`config.mk`:
```
export PLATFORM = asap7
export DESIGN_NAME = ball_ctl
export DESIGN_NICKNAME = d
export VERILOG_FILES = /design/src/rtl/ball_ctl.sv
export SDC_FILE = /design/constraint.sdc
export NUM_CORES = 1
export LEC_CHECK = 0
export BUFFER_PORTS_ARGS = -buffer_cell BUFx2_ASAP7_75t_R
export CAP_MARGIN = 10
export CORE_MARGIN = 1.2
export CORE_UTILIZATION = 57
export CORNER = TC
export CTS_CLUSTER_DIAMETER = 50
export DETAILED_ROUTE_END_ITERATION = 10
export PLACE_DENSITY = 0.86
export SYNTH_ARGS = -nofsm -noshare
export SYNTH_HDL_FRONTEND = slang
export SYNTH_SLANG_ARGS = --single-unit
export TNS_END_PERCENT = 20
```
`constraint.sdc`:
```
# times in ps, capacitances in fF
create_clock -name pclk -period 1080 [get_ports pclk]
set_clock_uncertainty 15 [all_clocks]
set_input_delay 216 -clock pclk [delete_from_list [all_inputs] [get_ports pclk]]
set_output_delay 216 -clock pclk [all_outputs]
set_load 1 [all_outputs]
```
`src/rtl/ball_ctl.sv`:
```
`default_nettype none
// ============================================================================
// Module   : ball_ctl
// Brief    : Per-frame ball motion with wall/paddle reflection and a
//            IDLE/RUN/LOST game state machine. Define BALL_SPEEDUP_EN to
//            enable paddle-hit driven speed-up.
// Revision : 1.0
// ============================================================================
module ball_ctl #(
    parameter int SCREEN_W    = 1024,
    parameter int SCREEN_H    = 768,
    parameter int BALL_R      = 10,
    parameter int SPEED       = 1,
    parameter int PADDLE_Y    = 700,
    parameter int PADDLE_W    = 128,
    parameter int LOST_FRAMES = 60
) (
    input  logic        pclk,
    input  logic        reset,
    input  logic        vblnk_in,
    input  logic        start,
    input  logic [10:0] paddle_x,
    output logic [11:0] xpos,
    output logic [11:0] ypos,
    output logic        bounce,
    output logic        ball_lost,
    output logic        running
);
    localparam int          CNT_W      = $clog2(LOST_FRAMES + 1);
    localparam logic [11:0] c_edge_min = 12'(BALL_R);
    localparam logic [11:0] c_x_max    = 12'(SCREEN_W - 1 - BALL_R);
    localparam logic [11:0] c_y_rest   = 12'(PADDLE_Y - BALL_R);
    localparam logic [11:0] c_y_floor  = 12'(SCREEN_H - 1 - BALL_R);
    localparam logic [11:0] c_x_home   = 12'(SCREEN_W / 2);
    localparam logic [11:0] c_pad_half = 12'(PADDLE_W / 2);
    localparam logic [11:0] c_pad_span = 12'(PADDLE_W - 1);

    typedef enum logic [1:0] {
        ST_IDLE = 2'd0,
        ST_RUN  = 2'd1,
        ST_LOST = 2'd2
    } state_t;

    state_t           state_q, state_d;
    logic [11:0]      xpos_q, xpos_d, ypos_q, ypos_d;
    logic             dir_x_q, dir_x_d, dir_y_q, dir_y_d;
    logic             bounce_q, bounce_d, ball_lost_q, ball_lost_d;
    logic             running_q, running_d;
    logic [CNT_W-1:0] cnt_q, cnt_d;
    logic             vblnk_prev_q;

    logic             w_tick;
    logic [11:0]      w_step, w_x_fwd, w_y_fwd, w_lo_lim, w_pad_lo, w_pad_hi;
    logic             w_pad_hit;

`ifdef BALL_SPEEDUP_EN
    logic [2:0]       speed_q, speed_d, hits_q, hits_d;
    assign w_step = {9'd0, speed_q};
`else
    assign w_step = 12'(SPEED);
`endif

    assign w_tick    = vblnk_in & ~vblnk_prev_q;
    assign w_x_fwd   = xpos_q + w_step;
    assign w_y_fwd   = ypos_q + w_step;
    assign w_lo_lim  = c_edge_min + w_step;
    assign w_pad_lo  = {1'b0, paddle_x};
    assign w_pad_hi  = w_pad_lo + c_pad_span;
    // Paddle test uses the pre-update x so both axes see the same frame.
    assign w_pad_hit = (w_y_fwd >= c_y_rest) && (ypos_q <= c_y_rest) &&
                       (xpos_q >= w_pad_lo) && (xpos_q <= w_pad_hi);

    always_comb begin
        state_d     = state_q;
        xpos_d      = xpos_q;
        ypos_d      = ypos_q;
        dir_x_d     = dir_x_q;
        dir_y_d     = dir_y_q;
        bounce_d    = 1'b0;
        ball_lost_d = 1'b0;
        cnt_d       = cnt_q;
`ifdef BALL_SPEEDUP_EN
        speed_d     = speed_q;
        hits_d      = hits_q;
`endif
        case (state_q)
            ST_IDLE: begin
                if (start) begin
                    state_d = ST_RUN;
                    dir_x_d = 1'b1;
                    dir_y_d = 1'b0;
                end else if (w_tick) begin
                    xpos_d = w_pad_lo + c_pad_half;
                    ypos_d = c_y_rest;
                end
            end
            ST_RUN: begin
                if (w_tick) begin
                    if (dir_x_q) begin
                        if (w_x_fwd >= c_x_max) begin
                            xpos_d   = c_x_max;
                            dir_x_d  = 1'b0;
                            bounce_d = 1'b1;
                        end else begin
                            xpos_d = w_x_fwd;
                        end
                    end else if (xpos_q <= w_lo_lim) begin
                        xpos_d   = c_edge_min;
                        dir_x_d  = 1'b1;
                        bounce_d = 1'b1;
                    end else begin
                        xpos_d = xpos_q - w_step;
                    end

                    if (!dir_y_q) begin
                        if (ypos_q <= w_lo_lim) begin
                            ypos_d   = c_edge_min;
                            dir_y_d  = 1'b1;
                            bounce_d = 1'b1;
                        end else begin
                            ypos_d = ypos_q - w_step;
                        end
                    end else if (w_pad_hit) begin
                        ypos_d   = c_y_rest;
                        dir_y_d  = 1'b0;
                        bounce_d = 1'b1;
`ifdef BALL_SPEEDUP_EN
                        hits_d = hits_q + 3'd1;
                        if (hits_q == 3'd7 && speed_q < 3'd4)
                            speed_d = speed_q + 3'd1;
`endif
                    end else if (w_y_fwd >= c_y_floor) begin
                        ypos_d      = c_y_floor;
                        state_d     = ST_LOST;
                        ball_lost_d = 1'b1;
`ifdef BALL_SPEEDUP_EN
                        speed_d = 3'd1;
                        hits_d  = 3'd0;
`endif
                    end else begin
                        ypos_d = w_y_fwd;
                    end
                end
            end
            ST_LOST: begin
                if (w_tick) begin
                    if (cnt_q == CNT_W'(LOST_FRAMES - 1)) begin
                        cnt_d   = '0;
                        state_d = ST_IDLE;
                        dir_x_d = 1'b1;
                        dir_y_d = 1'b0;
                    end else begin
                        cnt_d = cnt_q + CNT_W'(1);
                    end
                end
            end
            default: state_d = ST_IDLE;
        endcase
        running_d = (state_d == ST_RUN);
    end

    always_ff @(posedge pclk) begin
        if (!reset) begin
            state_q      <= ST_IDLE;
            xpos_q       <= c_x_home;
            ypos_q       <= c_y_rest;
            dir_x_q      <= 1'b1;
            dir_y_q      <= 1'b0;
            bounce_q     <= 1'b0;
            ball_lost_q  <= 1'b0;
            running_q    <= 1'b0;
            cnt_q        <= '0;
            vblnk_prev_q <= 1'b0;
`ifdef BALL_SPEEDUP_EN
            speed_q      <= 3'(SPEED);
            hits_q       <= 3'd0;
`endif
        end else begin
            state_q      <= state_d;
            xpos_q       <= xpos_d;
            ypos_q       <= ypos_d;
            dir_x_q      <= dir_x_d;
            dir_y_q      <= dir_y_d;
            bounce_q     <= bounce_d;
            ball_lost_q  <= ball_lost_d;
            running_q    <= running_d;
            cnt_q        <= cnt_d;
            vblnk_prev_q <= vblnk_in;
`ifdef BALL_SPEEDUP_EN
            speed_q      <= speed_d;
            hits_q       <= hits_d;
`endif
        end
    end

    assign xpos      = xpos_q;
    assign ypos      = ypos_q;
    assign bounce    = bounce_q;
    assign ball_lost = ball_lost_q;
    assign running   = running_q;

endmodule
`default_nettype wire

```
==> results.toml, run 1 <==
[power]
leakage_nw = 55.1
vdd_drop_max_mv = 0.960
powerDensity_nw_per_um2 = 1960

[yosys]
synthArstFlopShare_pct = 0
synth_nets = 517
synth_area_leader_cell = "DFFHQNx1"
synth_top_flop_cell = "DFFHQNx1"
synth-warning-count = 1
syn-mean-instance-area_um2 = 0.113
synth_cells = 502
yosysUniqueCellTypes = 42
synthTopCellsByArea = "DFFHQNx1 19%, OA21x2 6.8%, AO21x1 6.8%"
synth-simple-area-share_pct = 28.3
synth_comb_area_leader = "compound AO/OA/AOI/OAI gates"
synth_seq_cells = 37
syn-cell-area_um2 = 56.6
synth_fa_ha_area_share_pct = 0
synth_compound_area_share_pct = 34.0
synth_top_area_share_pct = 19.0
synth_xor_area_share_pct = 7.98
seq_area_frac_synth_pct = 19.0

[global_route]
grt_most_used_layer = "M2"
grt_pass1_wl_um = 1900
grt_use_m2_pct = 21.3
gr-usage-m4_pct = 1.86
grt_use_total_pct = 9.31
grt_use_m3_pct = 20.1
grt_overflow = 0
grt_pass1_vias = 4109
grt_max_degree = 34

[routing]
wire_per_inst_um = 2.02
ant_nets = 0
vias_per_cell = 7.76
dr_wl_m4_um = 134
wl_m3_um = 619
routed_wl_um = 1170
first_pass_iters = 4
vias = 4516
drt_iter0_drc = 166
drt-m2-wl_um = 396
drcViolationCount = 0

[clock_network]
cts_tree = "done"
postCtsHoldBufs = 0
cts.repair.resized = 0
cts_buffer_depth = 2
numCtsBuffers = 5
cts_setup_buffers = 0
clk_latency_ps = 55
htreeDepth = 2
clock_sinks = 37
cts-root-buf = "BUFx2"
clkTransAtPathRegs_ps = 40

[worst_hold_path]
hold_class = "reg2reg"

[layout]
nNetsFinal = 524
drive_above_1_share_pct = 37.6
post-route-util_pct = 61.5
antenna_cells = 0
area_delta_synth_final_pct = 4.35
design_area_um2 = 59.1

[place]
placed_area_um2 = 58.0
io_buffers = 41
place_ws_ps = 504
place.gp.congestion = 0.549
dp_hpwl_um = 882

[floorplan]
rows = 36
dieArea_um2 = 153
dieHeight_um = 12.4
core_um2 = 96.1
dieWidth_um = 12.4
initial_utilization_pct = 59.0
ios = 42

[timing]
tns_ps = 0
tightest_slew_ps = 190
relSlewSlack_pct = 40.8
rsz0062_at_grt = "no"
period_share_pct = 48.3
whs_ps = 52.6
period_minus_slack_ps = 522
setup_ws_ps = 558
setup_violations = 0
finalMaxSlewViolations = 0
hold_viol = 0
maxClockFrequency_mhz = 1920

[worst_setup_path]
crit_path_top_delay_cell = "OR3x1"
crit_chain = "BUFx2 > NAND2x1 > OR3x1 > NOR2x1 > AND2x2 > AO21x1 > AO32x1 > OA21x2"
cp_data_arrival_time_ps = 562
worstPathRequired_ps = 1120
r2r_slack_ps = 643
worst_setup_path_start_kind = "primary input"
worst-path-max-fanout = 24
slowest_delay_ps = 98
worstSetupPathType = "in2reg"
cp-end-kind = "flop"

[outcome]
status = "complete, no violations"

[flow_run]
maxCapViolCount = 0
## Yosys cell counts, types with 3 or more instances
library cell and instances:
OR5x1 4, OR2x2 11, OA211x2 27, NOR2x1 14, OR4x1 8, NAND3x1 3, AO221x1 11, OA22x2 4
AO21x1 44, DFFHQNx1 37, OAI21x1 21, OA21x2 38, OR3x1 34, AO22x1 3, BUFx3 5, XOR2x2 8
AO32x1 3, AND3x1 24, BUFx6f 6, NAND2x1 32, OAI22x1 3, AND2x2 27, XNOR2x2 18, AND4x1 10
BUFx2 27, INVx1 51, AOI21x1 6, AOI211x1 4
## routing by layer
metal | up-vias | share of wire (%)
M3 | 287 | 53
M1 | 1793 | -
M7 | - | 0
M5 | 0 | 1.9
M6 | 0 | 0
M4 | 29 | 11
M2 | 2407 | 34
## cells in the final DEF (no fill, tap or decap), drive strengths merged
cell / count
AO211: 2
XOR2: 8
AO22: 4
AOI21: 6
NOR2: 14
AND3: 24
AND2: 27
OAI22: 3
OR2: 11
AO221: 11
XNOR2: 20
NAND2: 32
AOI22: 1
OA22: 4
NAND3: 3
OR4: 9
OR5: 5
AO222: 1
OR3: 36
AOI211: 4
AND4: 10
AND5: 2
OAI21: 21
AO21: 44
AO32: 3
BUF: 48
OA31: 1
NOR3: 1
INV: 53
DFFHQN: 37
OA211: 27
OA21: 38
## state kept, by name, indices dropped and copies added, names as in the netlist
name          flops
xpos             12
ypos             12
state_q           1
cnt_q             6
ball_lost         1
running           1
dir_y_q           1
bounce            1
vblnk_prev_q      1
dir_x_q           1
## cell type report
| type | instances | area, um2 |
|---|---|---|
| Sequential cell | 37 | 10.8 |
| Clock inverter | 1 | 0.117 |
| Clock buffer | 7 | 1.01 |
| Fill cell | 525 | 36.9 |
| Tap cell | 72 | 2.10 |
| Multi-Input combinational cell | 372 | 39.8 |
| Timing Repair Buffer | 41 | 2.99 |
| Inverter | 52 | 2.29 |
## worst max-delay path: cells and delay by family
kind	cells	cell delay (ps)
simple gates	4	245
compound gates	3	76
buf+inv	1	18
## path summary, 6_finish.rpt
| check | startpoint | to | depth (start not counted) |
|---|---|---|---|
| min | cnt_q[1] | cnt_q[1] | 2 |
| min reg2reg | cnt_q[1] | cnt_q[1] | 2 |
| max reg2reg | state_q[1] | ypos[8] | 7 |
| max | vblnk_in | ypos[8] | 8 |
## kinds of logic (layout without fill, tap and decap cells)
| logic type | count (synthesis) | in the layout |
|---|---|---|
| AOI/OAI and AO/OA | 170 | 170 |
| xor gates and xnor gates | 28 | 28 |
| buffers and inverters | 93 | 101 |
| DFF | 37 | 37 |
| and+or+nand+nor | 174 | 174 |
## through the flow
stage / instances / total power [mW]
CTS: 582 / 0.116
global placement: 574 / 0.0830
detailed placement: 574 / 0.0835
floorplan: 502 / 0.0802
finish: 582 / 0.116
global route: 582 / 0.119
## power breakdown
group	internal [mW]	switching, mW	leakage (nW)
sequential	0.0419	0.00447	8.13
combinational	0.0182	0.0174	45.4
clock	0.0184	0.0156	1.52
(Power assumes the default switching activity.)
==> run 2, diff against run 1 <==
- CORE_UTILIZATION: 57 -> 55
- clock period: 1080 -> 430 ps (I/O delays scaled with it)
==> results.toml, run 2 (same netlist as run 1, synthesis figures left out) <==
[outcome]
status = "complete, no violations"

[worst_setup_path]
r2r-start = "ypos[3]"
worst_setup_path_start_kind = "flop"
crit_path_top_delay_cell = "DFFHQNx1"
worstPathRequired_ps = 457
slowest_delay_ps = 78
r2r_slack_ps = 45
rr_endpoint = "ypos[1]"
cp-end-kind = "flop"
worst-path-max-fanout = 8
worstSetupPathType = "reg2reg"
cpMostUsedCell = "OR4x1"
crit_chain = "OR4x1 > OR4x1 > OR5x1 > OAI21x1 > AOI21x1 > AO21x1 > AO22x1 > NAND2x1"
worstRegToRegCells = 8
cp_data_arrival_time_ps = 412

[place]
io_buffers = 41
dp_hpwl_um = 919
place.gp.congestion = 0.530

[floorplan]
dieWidth_um = 12.5
core_um2 = 101
initial_utilization_pct = 56.1
dieHeight_um = 12.5
ios = 42
rows = 37
dieArea_um2 = 157

[flow_run]
maxCapViolCount = 0

[clock_network]
numCtsBuffers = 5
clk_latency_ps = 54
clkTransAtPathRegs_ps = 38
cts-root-buf = "BUFx2"
cts.repair.resized = 0
clock_sinks = 37
cts_buffer_depth = 2
cts_setup_buffers = 0
postCtsHoldBufs = 0
cts_tree = "done"
htreeDepth = 2

[global_route]
grt_overflow = 0
grt_max_degree = 34
grt_pass1_wl_um = 1970
grt_use_total_pct = 9.01
grt_pass1_vias = 4359

[power]
powerDensity_nw_per_um2 = 4710
leakage_nw = 58.9
vdd_drop_max_mv = 2.98

[timing]
whs_ps = 35.0
period_minus_slack_ps = 385
tns_ps = 0
period_share_pct = 89.5
finalMaxSlewViolations = 0
relSlewSlack_pct = 51.6
setup_violations = 0
tightest_slew_ps = 155
maxClockFrequency_mhz = 2600
hold_viol = 0
rsz0062_at_grt = "no"

[worst_hold_path]
hold_class = "in2reg"
min-delay-start = "vblnk_in"
hold_depth = 2
hold_end = "vblnk_prev_q"

[layout]
nNetsFinal = 550
antenna_cells = 0
area_delta_synth_final_pct = 8.24
drive_above_1_share_pct = 40.7
final_cell_mix = "51 x INVx1, 46 x BUFx2, 44 x AO21x1"
final_common_cell = "INVx1"

[routing]
wire_per_inst_um = 1.99
routed_wl_um = 1210
drt_iter0_drc = 146
drcViolationCount = 0
ant_nets = 0
vias_per_cell = 7.73
first_pass_iters = 4
vias = 4714
==> run 2: cell count changes in the layout (fill, tap and decap cells not counted), sizes merged <==
cell | previous run | this run
BUF | 48 | 74
==> run 2: area by class of cell <==
cell class | instances | area (um2)
repair buffers | 67 | 5.26
well taps | 74 | 2.16
inverters | 52 | 2.29
multi-input cells | 372 | 39.8
flip-flops and latches | 37 | 10.8
fillers | 548 | 39.6
clock buffers | 7 | 0.919
clock inverters | 1 | 0.0729
==> run 2: worst max path at each step <==
stage / start / endpoint / slack, ps / cells after the start
after detailed placement: paddle_x[3] / ypos[0] / 12 / 9
final: ypos[3] / ypos[1] / 45 / 8
after floorplan: paddle_x[0] / ypos[0] / 34 / 9
after global placement: paddle_x[3] / bounce / 16 / 9
after CTS: ypos[3] / ypos[1] / 47 / 8
after global routing: ypos[3] / ypos[1] / 36 / 8
==> run 2: worst max-delay path, delay by kind of cell, from the launching register on <==
family,cells,cell delay [ps]
AND/OR/NAND/NOR,4,180
AO/OA/AOI/OAI,4,97
flip-flops,1,78
==> run 2: routing by layer <==
metal  up-vias  wire length, um  track usage, %
M1        1846                -               -
M2        2523              418            20.1
M3         317              636            19.7
M4          28              137            1.83
M5           0               19            1.53
M6           0                0               0
M7           -                0               0
==> run 2: power by group <==
group          internal, mW  switching [mW]  total, mW
clock network        0.0400          0.0374     0.0774
registers             0.105         0.00326      0.108
logic                0.0500          0.0530      0.103
total                 0.195          0.0936      0.289
==> run 2: metrics by stage <==
step	worst slack (ps)	cell area (um2)	utilization (%)	std cells	power (mW)
6_report	45.0	61.3	60.8	610	0.289
5_1_grt	35.7	61.3	60.8	610	0.297
4_1_cts	47.3	61.3	60.8	610	0.288
3_5_place_dp	11.8	60.3	59.8	602	0.215
3_3_place_gp	15.9	60.3	59.8	602	0.214
2_1_floorplan	33.5	56.6	-	502	0.201
==> run 3, diff against run 2 <==
- CELL_PAD_IN_SITES_DETAIL_PLACEMENT: unset -> 1
- CELL_PAD_IN_SITES_GLOBAL_PLACEMENT: unset -> 2
- CORE_UTILIZATION: 55 -> 35
- PLACE_DENSITY: 0.86 -> 0.87
==> results.toml, run 3 (same netlist as run 1, synthesis figures left out) <==
[worst_setup_path]
cp_data_arrival_time_ps = 418
r2r_slack_ps = 41
worstSetupPathType = "reg2reg"
worstPathRequired_ps = 458
worst_setup_path_start_kind = "flop"
worst-path-max-fanout = 8
worstRegToRegCells = 8
cp-end-kind = "flop"

[routing]
first_pass_iters = 4
ant_nets = 0
drt_iter0_drc = 158
drcViolationCount = 0
routed_wl_um = 1420
vias_per_cell = 7.60
vias = 4810
wire_per_inst_um = 2.24

[global_route]
grt_use_total_pct = 7.56
gr-usage-m4_pct = 1.33
grt_pass1_vias = 4608
grt_pass1_wl_um = 2280
grt_most_used_layer = "M2"
grt_max_degree = 34
grt_overflow = 0
grt_use_m2_pct = 17.1
grt_use_m3_pct = 16.3

[floorplan]
dieHeight_um = 15.1
rows = 46
initial_utilization_pct = 36.1
dieArea_um2 = 229
dieWidth_um = 15.1
core_um2 = 157
ios = 42

[clock_network]
postCtsHoldBufs = 0
cts_buffer_depth = 2
cts.repair.resized = 0
cts-root-buf = "BUFx4"
cts_setup_buffers = 0
clkTransAtPathRegs_ps = 24
clock_sinks = 37
cts_tree = "done"
numCtsBuffers = 5
clk_latency_ps = 57
htreeDepth = 2

[layout]
antenna_cells = 0
final_common_cell = "INVx1"
nNetsFinal = 555
drive_above_1_share_pct = 41.2
final_cell_mix = "51 x INVx1, 44 x AO21x1, 41 x BUFx2"
area_delta_synth_final_pct = 9.83
post-route-util_pct = 39.6

[timing]
tns_ps = 0
period_minus_slack_ps = 389
setup_violations = 0
tightest_slew_ps = 153
rsz0062_at_grt = "no"
finalMaxSlewViolations = 0
maxClockFrequency_mhz = 2570
period_share_pct = 90.5
hold_viol = 0
relSlewSlack_pct = 52.2

[power]
vdd_drop_max_mv = 1.43
power.clock.fraction_pct = 25.8
switchingPower_uw = 95.1
p_sw_share_pct = 33.0
intPower_uw = 193
pwr-share-seq_pct = 37.8
leakage_nw = 59.5
powerDensity_nw_per_um2 = 4630
combPwrFrac_pct = 36.4

[flow_run]
maxCapViolCount = 0

[place]
place.gp.congestion = 0.613
io_buffers = 41
dp_hpwl_um = 1090

[worst_hold_path]
hold_class = "in2reg"
hold_depth = 2

[outcome]
status = "complete, no violations"
## run 3: changes by cell type in the layout (fill, tap and decap cells not counted)
| cell | before | now |
|---|---|---|
| BUFx3 | 26 | 31 |
| INVx3 | 1 | 0 |
| BUFx4 | 0 | 5 |
| BUFx24 | 1 | 0 |
| INVx5 | 0 | 1 |
| BUFx2 | 46 | 41 |
| BUFx10 | 0 | 1 |
## run 3: cell type report
type / instances / area [um2]
clock buffer: 7 / 0.831
clock inverter: 1 / 0.102
fill: 1031 / 94.7
inverter: 52 / 2.29
multi-input combinational: 372 / 39.8
sequential: 37 / 10.8
tap: 92 / 2.68
timing repair buffer: 72 / 5.70
## run 3: worst max-delay path, cell delays in order (launching register included)
cell and delay, ps:
DFFHQNx1 75, OR4x1 62, OR4x1 52, OR5x1 58
OAI21x1 28, AOI21x1 21, AO21x1 24, AO22x1 27
NAND2x1 12
## run 3: power groups by stage
stage	sequential (mW)	clock (mW)	combinational, mW
2_1_floorplan	0.112	0	0.0891
3_3_place_gp	0.113	0	0.104
3_5_place_dp	0.113	0	0.105
4_1_cts	0.109	0.0758	0.105
5_1_grt	0.109	0.0789	0.110
6_report	0.109	0.0742	0.105
## run 3: worst paths after layout
check,startpoint,to
setup / recovery,ypos[3],ypos[1]
hold / removal,vblnk_in,vblnk_prev_q
setup reg to reg,ypos[3],ypos[1]
hold reg to reg,cnt_q[1],cnt_q[1]
## run 3: per-stage QoR
step / worst slack, ps / instance area [um2] / power, mW / hold WS (ps) / std cells
after floorplan: 33.5 / 56.6 / 0.201 / 51.2 / 502
after global placement: 19.3 / 61.3 / 0.217 / 53.4 / 625
after detailed placement: 16.9 / 61.3 / 0.218 / 54.0 / 625
after CTS: 43.3 / 62.2 / 0.290 / 34.3 / 633
after global routing: 31.3 / 62.2 / 0.298 / 32.3 / 633
final: 40.7 / 62.2 / 0.288 / 35.8 / 633
## run 3: metal layers
metal	share of wire (%)	routed length (um)	up-vias
M4	7.7	110	34
M7	0	0	-
M2	39	548	2656
M3	51	729	264
M6	0	0	0
M1	-	-	1856
M5	2.2	31	0
